===== src/rtl/if_fetch_unit.sv =====
// Instruction-fetch stage: owns the PC, issues one IM read at a time, holds the word for IF/ID.
// Optional performance counters are enabled with `define IF_FETCH_PERF_EN.
module if_fetch_unit #(
  parameter logic [31:0] RESET_PC = 32'h0000_0000,
  parameter logic [31:0] NOP_INST = 32'h0000_0013
) (
  input  logic        clk,
  input  logic        rst,
  input  logic        stall_CPU,
  input  logic        jb,
  input  logic [31:0] jb_target,
  output logic        im_req_valid,
  input  logic        im_req_ready,
  output logic [31:0] im_req_addr,
  input  logic        im_rsp_valid,
  input  logic [31:0] im_rsp_data,
  output logic [31:0] F_pc_out,
  output logic [31:0] F_inst_out,
  output logic        F_inst_valid,
  output logic        stall_AXI,
  output logic [31:0] perf_stall_cnt,
  output logic [31:0] perf_kill_cnt
);

  typedef enum logic [1:0] {IDLE, REQ, WAIT, DONE} state_t;

  state_t      state_q;
  logic [31:0] pc_q;
  logic        redir_pend_q;
  logic [31:0] redir_pc_q;
  logic        kill_q;
  logic [31:0] held_inst_q;

  logic        take_jb;
  logic [31:0] jb_tgt_al;
  logic        redir_d;
  logic [31:0] redir_pc_d;
  logic        discard_d;

  assign take_jb   = jb & ~stall_CPU;
  assign jb_tgt_al = {jb_target[31:2], 2'b00};
  // A redirect arriving in the same cycle as the response still wins over the stored one.
  assign redir_d    = kill_q | redir_pend_q | take_jb;
  assign redir_pc_d = take_jb ? jb_tgt_al : redir_pc_q;
  assign discard_d  = (state_q == WAIT) & im_rsp_valid & redir_d;

  always_ff @(posedge clk or negedge rst) begin
    if (!rst) begin
      state_q      <= IDLE;
      pc_q         <= RESET_PC;
      redir_pend_q <= 1'b0;
      redir_pc_q   <= '0;
      kill_q       <= 1'b0;
      held_inst_q  <= NOP_INST;
    end else begin
      case (state_q)
        IDLE: state_q <= REQ;
        REQ: begin
          if (take_jb) begin
            redir_pend_q <= 1'b1;
            kill_q       <= 1'b1;
            redir_pc_q   <= jb_tgt_al;
          end
          if (im_req_ready) state_q <= WAIT;
        end
        WAIT: begin
          if (im_rsp_valid) begin
            if (redir_d) begin
              pc_q         <= redir_pc_d;
              redir_pend_q <= 1'b0;
              kill_q       <= 1'b0;
              state_q      <= REQ;
            end else begin
              held_inst_q <= im_rsp_data;
              state_q     <= DONE;
            end
          end else if (take_jb) begin
            redir_pend_q <= 1'b1;
            kill_q       <= 1'b1;
            redir_pc_q   <= jb_tgt_al;
          end
        end
        DONE: begin
          if (!stall_CPU) begin
            pc_q        <= jb ? jb_tgt_al : pc_q + 32'd4;
            held_inst_q <= NOP_INST;
            state_q     <= REQ;
          end
        end
        default: state_q <= IDLE;
      endcase
    end
  end

  assign im_req_valid = (state_q == REQ);
  assign im_req_addr  = pc_q;
  assign F_pc_out     = pc_q;
  assign F_inst_valid = (state_q == DONE);
  assign F_inst_out   = (state_q == DONE) ? held_inst_q : NOP_INST;
  assign stall_AXI    = (state_q != DONE) | redir_pend_q;

`ifdef IF_FETCH_PERF_EN
  logic [31:0] stall_cnt_q;
  logic [31:0] kill_cnt_q;

  always_ff @(posedge clk or negedge rst) begin
    if (!rst) begin
      stall_cnt_q <= '0;
      kill_cnt_q  <= '0;
    end else begin
      if (stall_AXI && stall_cnt_q != '1) stall_cnt_q <= stall_cnt_q + 32'd1;
      if (discard_d && kill_cnt_q != '1)  kill_cnt_q  <= kill_cnt_q + 32'd1;
    end
  end

  assign perf_stall_cnt = stall_cnt_q;
  assign perf_kill_cnt  = kill_cnt_q;
`else
  logic unused_perf;
  assign unused_perf    = discard_d;
  assign perf_stall_cnt = '0;
  assign perf_kill_cnt  = '0;
`endif

`ifndef SYNTHESIS
  // Responses before the first accept since reset are late replies to a pre-reset request.
  logic acc_seen_q;
  always_ff @(posedge clk or negedge rst) begin
    if (!rst) begin
      acc_seen_q <= 1'b0;
    end else begin
      if (state_q == REQ && im_req_ready) acc_seen_q <= 1'b1;
      assert (!(im_rsp_valid && state_q != WAIT && acc_seen_q));
      assert (!(state_q == DONE && redir_pend_q));
    end
  end
`endif

endmodule

===== config.mk =====
export PLATFORM = asap7
export DESIGN_NAME = if_fetch_unit
export DESIGN_NICKNAME = d
export VERILOG_FILES = /design/src/rtl/if_fetch_unit.sv
export SDC_FILE = /design/constraint.sdc
export NUM_CORES = 1
export LEC_CHECK = 0
export ABC_AREA = 1
export BUFFER_PORTS_ARGS = -buffer_cell BUFx4_ASAP7_75t_R
export CAP_MARGIN = 20
export CORE_MARGIN = 1
export CORE_UTILIZATION = 55
export CORNER = BC
export DETAILED_ROUTE_END_ITERATION = 12
export GPL_TIMING_DRIVEN = 0
export HOLD_SLACK_MARGIN = 3.0
export PLACE_DENSITY = 0.82
export SLEW_MARGIN = 20
export SYNTH_ARGS = -nofsm -noshare
export SYNTH_HDL_FRONTEND = slang
export SYNTH_SLANG_ARGS = --single-unit

===== constraint.sdc =====
# times in ps, capacitances in fF
create_clock -name clk -period 350 [get_ports clk]
set_clock_uncertainty 20 [all_clocks]
set_input_delay 35 -clock clk [delete_from_list [all_inputs] [get_ports clk]]
set_output_delay 35 -clock clk [all_outputs]
set_load 5 [all_outputs]

# Yosys cells after proc, flatten, opt, wreduce, memory -nomap -nowiden
# Index checks and enable logic that the tools add are counted.
[totals]
ram_bits = 0
memories = 0
latchBits = 0
elab_cells = 56
rom_bits = 0
output_inout_bits = 163
register_bits = 100
inputBits = 70
[op_classes]
shifts = 0
mul = 0
n_eq_ne = 11
bitwise = 5
addsub = 1
n_reduce_logical = 8
muxes = 25
n_lt_le_gt_ge = 0
n_div = 0
[op_table]
columns = ["op", "count"]
rows = [
  ["2-to-1 mux 32 bit", 10],
  ["one-hot mux 32 bit (2 select lines)", 3],
  ["adder 32 x 3 -> 32 bit (second input constant)", 1],
  ["inequality test 2 bit (second input constant)", 6],
  ["2-to-1 mux 2 bit", 4],
  ["one-hot mux 2 bit (4 select lines)", 1],
  ["AND reduction 4 bit", 2],
  ["2-to-1 mux 1 bit", 5],
  ["equality test 2 bit (second input constant)", 2],
  ["one-hot mux 1 bit (2 select lines)", 2],
  ["AND reduction 2 bit", 2],
  ["nonzero test 2 bit", 2],
  ["inequality test 3 bit (second input constant)", 1],
  ["OR 1 bit", 3],
  ["AND reduction 3 bit", 1],
  ["equality test 2 x 1 -> 1 bit (second input constant)", 1],
  ["logical NOT 2 bit", 1],
  ["inequality test 2 x 1 -> 1 bit (second input constant)", 1],
  ["bitwise AND 1 bit", 1],
  ["inverter 1 bit", 1],
]

# Depth between registers and ports, before layout
# Gate-level depths: netlist of the first run.
[logic_depth]
ltp_word = 6
ltp_mapped = 10
depth_no_buf = 10

# Worst setup path after synthesis of the first run
# OpenSTA, ideal clock, no wires.
[synth_path]
kind = "register to output"
from = "register state_q[0]"
to = "output F_inst_out[0]"
slack_ps = 121.9
t_arrival_ps = 173.1
path_stages_with_launch = 7
path_cell_list = "DFFASRHQNx1 -> INVx3 -> NAND2x2 -> INVx1 -> BUFx2 -> BUFx2 -> NAND2x1"
[synth_via]
elab_chain_len = 2
[synth_lines]
columns = ["item", "line_no", "text"]
rows = [
  ["start, declared", "27", "state_t state_q;"],
  ["start signal, assigned", "49", "state_q <= IDLE;"],
  ["start signal, assigned", "57", "IDLE: state_q <= REQ;"],
  ["start signal, assigned", "64", "if (im_req_ready) state_q <= WAIT;"],
  ["equality test 2 bit", "-", ""],
  ["net F_inst_valid", "19", "output logic F_inst_valid,"],
  ["2-to-1 mux 32 bit", "99", "assign F_inst_out = (state_q == DONE) ? held_inst_q : NOP_INST;"],
  ["end, declared", "18", "output logic [31:0] F_inst_out,"],
]
# The timed path passes the listed nets, and every way through them passes these cells.

# Worst setup path after layout of the first run
[layout_path]
from = "register state_q[0]"
to = "output F_inst_out[0]"
[layout_via]
elab_chain_len = 2
[layout_lines]
columns = ["item", "line_no"]
rows = [
  ["equality test 2 bit", "99"],
  ["2-to-1 mux 32 bit", "99"],
]
# Every way passes these cells.

==> parameters.txt, run 1 <==
Parameter                              Value

STA
  Worst-margin pin slew ... 240.3 ps
  Setup violation total in the final timing report ... 0
  Setup repair after global routing missed its margin ... no
  Count of pins over their slew limit ... 0
  Final count of hold timing violations ... 2
  Minimum period implied by the final worst setup slack ... 306.8 ps
  Final-layout worst hold slack ... -1.524 ps
  Slew HR ... 0.2491
  FMAX ... 3260 MHz
  Final clock period utilization by the worst path ... 0.8765
  Setup TNS ... 0 ps

Power and ir drop
  Pwr per Cell Area ... 21840 nW/um2
  Max IR drop VDD ... 0.006503 V
  Leakage ... 74.96 nW
  Total Power ... 0.003115 W

Run
  MaxCap Viol Count ... 0

Critical path
  Endpoint arrival time on the critical path ... 252 ps
  Peak fanout along the critical path ... 10
  Category of the critical setup timing path ... reg -> out
  Crit end category ... output port
  Startpoint type of the worst setup path ... flip-flop
  Worst EP required ... 295 ps

Synth
  Top-area cell type share of the netlist area ... 0.3614
  Fraction of the mapped netlist area in adder cells ... 0
  Number of storage elements in the synthesis netlist ... 100
  Main combinational cell family by area after synthesis ... compound AO/OA/AOI/OAI gates
  Top cell type by total area after synthesis ... DFFASRHQNx1
  Summed instance area of the synthesized netlist ... 104.9 um2
  Synthesized area per cell ... 0.1196 um2
  Simple-gate area share of the yosys netlist ... 0.2053
  Share of the synthesized area in compound gates (AO/OA/AOI/OAI) ... 0.2617
  Count of mapped cells out of synthesis ... 877
  Syn. warnings ... 1
  Synthesized-area fraction occupied by xor and xnor cells ... 0.01529
  Fraction of the yosys area taken by sequential cells ... 0.3614
  Top cells by area in the synthesized netlist ... DFFASRHQNx1 (36%), NOR2x1 (12%), BUFx2 (8.8%)
  Post-synth cell types ... 30

Clock tree
  # clock sinks ... 100
  Max H-tree Level ... 3
  Number of clock buffers inserted by TritonCTS ... 9
  Reg clk slew, reported paths ... 24 ps
  Post-CTS setup repair buffer count ... 0
  Post-CTS resize count ... 0
  Root buffer cell ... BUFx4
  CTS tree ... done
  CTS hold repair buffers ... 113
  Clock latency on the worst-skew pair ... 51 ps
  Longest Clk Path Bufs ... 2

Final layout
  Area delta synth->final ... 36.00%
  Number of filler cells placed in the layout ... 941
  Antenna Diode Count ... 0
  Fin nets ... 1406
  Share of post-route cells with drive strength above 1 ... 0.4176

Global routing
  Global-route wire length before repair ... 4.204 mm
  All-Layer GR Usage ... 0.1319
  Maximum number of pins on one net before global-route repair ... 101
  Sum of overflow across all layers after global routing ... 0
  Vias in the first global route ... 8416

Routing
  WL per Instance ... 1.915 um
  Total length of routed wires ... 2.760 mm
  Number of detailed-route iterations in the first pass ... 4
  M2 wire length ... 845 um
  Vias ... 9020
  Routed length on M4 ... 413 um
  WL M3 ... 1.381 mm
  Per-cell via count in the routed design ... 6.260
  Final routed DRC violation total ... 0
  Post-detailed-route count of antenna-violating nets ... 0
  Number of DRC markers in iteration 0 ... 194

Place
  Half-perimeter wire length after detailed placement ... 1.997 mm
  Port buffer count ... 166
  Routability Congestion ... 0.5973

Floorplan
  Die Width ... 15.81 um
  Starting Density ... 0.5642
  Area of the placeable core ... 185.9 um2
  Number of top-level pins ... 233
  Die boundary height ... 15.81 um
  Std cell rows ... 50
  Die area ... 249.9 um2

Worst hold path
  Hold WC Path Type ... in -> async

Outcome
  Violated checks ... hold timing
  Run status ... complete, but fails checks
-- kinds of logic after synthesis --
logic type | Yosys count
other cells | 2
xor+xnor | 10
buf+inv | 264
compound gates | 260
simple gates | 241
flops | 100
-- Yosys cell counts (all sizes together) --
library cell,count
NOR2,146
BUF,140
INV,124
DFFASRHQN,100
AO21,84
OA21,71
NAND2,57
AOI21,41
AO22,30
OAI21,28
AND2,23
AND3,11
XOR2,10
AOI22,3
OAI22,2
AND4,1
NAND3,1
NOR3,1
OA22,1
OR2,1
TIEHI,1
TIELO,1
-- where the power goes --
group          switching (W)  internal (W)
logic                0.00118      0.000929
registers           0.000155      0.000600
clock network       0.000167     0.0000816
total                0.00150       0.00161
-- placed cells by master, fill, tap and decap left out --
master	netlist	routed
TIEHIx1	1	100
NOR2x2	3	3
OA21x2	71	71
AND3x1	11	11
AOI21x1	41	41
AO22x1	30	30
INVx2	6	6
INVx1	117	117
NAND2x1	55	55
DFFASRHQNx1	100	100
BUFx4	0	175
INVx5	0	2
BUFx2	126	247
CKINVDCx6p67	0	2
AOI22x1	3	3
NAND2x2	2	2
NOR3x1	1	1
NOR2x1	143	143
TIELOx1	1	64
NAND3x1	1	1
AND4x1	1	1
BUFx6f	4	4
INVx3	1	1
BUFx3	6	6
BUFx4f	3	3
AND2x2	23	23
OR2x2	1	1
OAI21x1	28	28
BUFx5	1	1
INVx4	0	2
XOR2x2	10	10
OA22x2	1	1
OAI22x1	2	2
AO21x1	84	84
-- worst paths after layout --
path                                        end             from  slack (ps)  depth (start not counted)
worst max-delay path              F_inst_out[0]       state_q[0]          43                          7
worst min-delay path            held_inst_q[16]              rst          -2                          3
worst max register to register     F_pc_out[18]      F_pc_out[2]         104                          7
worst min register to register   redir_pc_q[26]   redir_pc_q[26]          18                          1
max in group asynchronous        held_inst_q[4]              rst         196                          3
min in group clk                held_inst_q[21]  im_rsp_data[21]           4                          4
-- stage by stage --
stage                     instances  hold WS [ps]  worst slack [ps]  utilization  cell area (um2)
final                          1441        -1.524             43.22       0.7674            142.7
after global routing           1441         3.063             33.06       0.7674            142.7
after CTS                      1434         3.039             43.56       0.7646            142.1
after detailed placement       1305         17.94             101.2       0.7092            131.8
after global placement         1305         17.61             101.4       0.7092            131.8
after floorplan                1039        -10.79             121.9            -            112.0
-- worst max-delay path, cell delays in order, from the launching register on --
cell	delay [ps]
DFFASRHQNx1	56
INVx3	13
NAND2x2	17
INVx1	12
BUFx2	26
BUFx2	33
NAND2x1	14
BUFx4	23
-- state kept, by name, indices dropped and copies added, names as in the netlist --
signal / count
F_pc_out: 32
held_inst_q: 32
redir_pc_q: 32
state_q: 2
kill_q: 1
redir_pend_q: 1
-- final cells by class --
type                    count  area, um2  area share
inverters                 124      5.540     0.03884
clock inverters             6      1.079    0.007563
plain buffers             140      10.76     0.07543
clock buffers              10     0.9914    0.006950
tie cells                 164      7.173     0.05029
well taps                 100      2.916     0.02044
multi-input cells         511      50.59      0.3547
flip-flops and latches    100      37.91      0.2657
repair buffers            286      25.69      0.1801
-- per-layer routing --
| layer | track usage | vias up |
|---|---|---|
| M7 | 0 | - |
| M6 | 0 | 0 |
| M5 | 0.03536 | 2 |
| M4 | 0.04691 | 142 |
| M3 | 0.2783 | 831 |
| M2 | 0.2822 | 4612 |
| M1 | - | 3433 |
Power figures use the tool's default switching activity.
==> run 2, diff against run 1 <==
--- a/config.mk
+++ b/config.mk
@@ -6,7 +6,7 @@
 export NUM_CORES = 1
 export LEC_CHECK = 0
 export ABC_AREA = 1
-export BUFFER_PORTS_ARGS = -buffer_cell BUFx4_ASAP7_75t_R
+export BUFFER_PORTS_ARGS = -buffer_cell BUFx2_ASAP7_75t_R
 export CAP_MARGIN = 20
 export CORE_MARGIN = 1
 export CORE_UTILIZATION = 55
==> run 2 against run 1 <==
The flow now finishes without violations. Clock power increased by 12%. First-iteration DRC count decreased by 8.8%. Final cell count increased by 2.3%. Final area decreased by 1.2%. Die area unchanged. Worst setup slack got worse by 2.3 ps. Fmax decreased by 0.74%. Combinational power decreased by 4%. Sequential power about the same. Largest power group unchanged. Critical path depth unchanged. Count of clock-buffer cells in the layout increased by 2. Largest cell class unchanged.
==> parameters.txt, run 2 (synthesis gave the netlist of run 1 again) <==
Parameter                              Value

Outcome
  Run status ... finished, final reports clean

STA
  Final count of hold timing violations ... 0
  Setup violation total in the final timing report ... 0
  Slew HR ... 0.7579
  Minimum period implied by the final worst setup slack ... 309.1 ps
  Worst-margin pin slew ... 77.47 ps
  FMAX ... 3235 MHz
  Setup TNS ... 0 ps
  Setup repair after global routing missed its margin ... no
  Final clock period utilization by the worst path ... 0.8831
  Count of pins over their slew limit ... 0

Floorplan
  Die boundary height ... 15.81 um
  Std cell rows ... 50
  Die Width ... 15.81 um
  Area of the placeable core ... 185.9 um2
  Die area ... 249.9 um2
  Starting Density ... 0.5642
  Number of top-level pins ... 233

Clock tree
  Root buffer cell ... BUFx4
  CTS hold repair buffers ... 151
  Post-CTS setup repair buffer count ... 0
  # clock sinks ... 100
  CTS tree ... done
  Clock latency on the worst-skew pair ... 51 ps
  Number of clock buffers inserted by TritonCTS ... 9
  Post-CTS resize count ... 0
  Reg clk slew, reported paths ... 23 ps
  Longest Clk Path Bufs ... 2
  Max H-tree Level ... 3

Critical path
  Kind of cell adding the most delay to the critical path ... buffers and inverters
  Crit end category ... output port
  Cells on worst reg2reg path ... 8
  Category of the critical setup timing path ... reg -> out
  Buffer and inverter count on the worst path ... 5
  Cell-by-cell listing of the critical path ... INVx3, NAND2x2, INVx1, BUFx2, BUFx2, NAND2x1, BUFx2
  Endpoint arrival time on the critical path ... 254 ps
  Worst EP required ... 295 ps
  Max stage delay cell, worst path ... DFFASRHQNx1
  Peak fanout along the critical path ... 10
  Critical Path Most Common Cell ... BUFx2
  Startpoint type of the worst setup path ... flip-flop
  Critical Path Stages ... 7
  Largest stage delay on the critical path ... 57 ps

Routing
  Number of detailed-route iterations in the first pass ... 4
  Total length of routed wires ... 2.699 mm
  Vias ... 9281
  Top Metal Used ... M6
  M2 wire length ... 854 um
  Routed length on M4 ... 382 um
  WL per Instance ... 1.831 um
  WL M3 ... 1.328 mm
  Post-detailed-route count of antenna-violating nets ... 0
  Per-cell via count in the routed design ... 6.296
  Number of DRC markers in iteration 0 ... 177
  Final routed DRC violation total ... 0

Place
  Port buffer count ... 166
  Routability Congestion ... 0.6140
  Dpl cells ... 1307
  Half-perimeter wire length after detailed placement ... 1.959 mm

Run
  MaxCap Viol Count ... 0

Global routing
  Maximum number of pins on one net before global-route repair ... 49
  Vias in the first global route ... 8565
  Global-route wire length before repair ... 4.203 mm
  Sum of overflow across all layers after global routing ... 0
  All-Layer GR Usage ... 0.1318

Final layout
  Fin nets ... 1439
  Area delta synth->final ... 34.42%
  Share of post-route cells with drive strength above 1 ... 0.4316
  Most common cell after layout, fill and taps aside ... BUFx2
  Commonest non-fill, non-tap cells in the layout ... BUFx2 (443), NOR2x1 (143), INVx1 (117), DFFASRHQNx1 (100), TIEHIx1 (100)
  Antenna Diode Count ... 0
  Post-route insts no fill ... 1474

Worst hold path
  Hold WC Path Type ... in -> reg
  Count of cells along the worst hold path ... 6

Power and ir drop
  Max IR drop VDD ... 0.006417 V
  Leakage ... 71.57 nW
  Pwr per Cell Area ... 21640 nW/um2
[run 2: cell count changes in the layout (fill, tap and decap cells not counted), sizes merged]
cell | before | now
INV | 128 | 126
BUF | 436 | 471
[run 2: final cells by class]
class | count | area, um2
Multi-Input combinational cell | 511 | 50.59
Fill cell | 962 | 44.91
Sequential cell | 100 | 37.91
Timing Repair Buffer | 319 | 23.77
Buffer | 140 | 10.76
Tie cell | 164 | 7.173
Inverter | 124 | 5.540
Tap cell | 100 | 2.916
Clock buffer | 12 | 1.458
Clock inverter | 4 | 0.8748
[run 2: tightest hold or removal path: stages]
cell and delay [ps]:
BUFx2 10, BUFx2 12, INVx1 11, OAI22x1 8, NAND2x1 8, AOI21x1 7
[run 2: report_power, final]
| part | total (W) | internal (W) | leakage, nW | switching, W |
|---|---|---|---|---|
| Combinational | 0.00202 | 0.000838 | 58.8 | 0.00118 |
| Clock | 0.000277 | 0.000115 | 1.55 | 0.000162 |
| Sequential | 0.000752 | 0.000599 | 11.2 | 0.000154 |
| Total | 0.00305 | 0.00155 | 71.6 | 0.00150 |
[run 2: path summary, 6_finish.rpt]
kind | start | end | slack, ps
setup / recovery | state_q[0] | F_inst_out[0] | 41
hold / removal | jb_target[10] | F_pc_out[10] | 7
setup reg to reg | state_q[0] | state_q[1] | 104
hold reg to reg | redir_pc_q[28] | redir_pc_q[28] | 18
max in group asynchronous | rst | held_inst_q[1] | 214
min in group asynchronous | rst | held_inst_q[18] | 16
[run 2: per-stage QoR]
| stage | worst slack, ps | util | hold WS [ps] | total power (W) | cell area (um2) |
|---|---|---|---|---|---|
| after detailed placement | 101.0 | 0.6867 | 17.91 | 0.002716 | 127.6 |
| after CTS | 42.24 | 0.7584 | 4.040 | 0.003039 | 141.0 |
| final | 40.92 | 0.7584 | 6.664 | 0.003050 | 141.0 |
| after floorplan | 121.9 | - | -10.79 | 0.002370 | 112.0 |
| after global placement | 101.3 | 0.6831 | 17.53 | 0.002703 | 127.0 |
| after global routing | 30.89 | 0.7584 | 3.117 | 0.003149 | 141.0 |
[run 2: layer usage]
metal  vias up  global-route usage
M1        3499                   -
M2        4828              0.2787
M3         801              0.2742
M4         149             0.04882
M5           4             0.04230
M6           0                   0
M7           -                   0
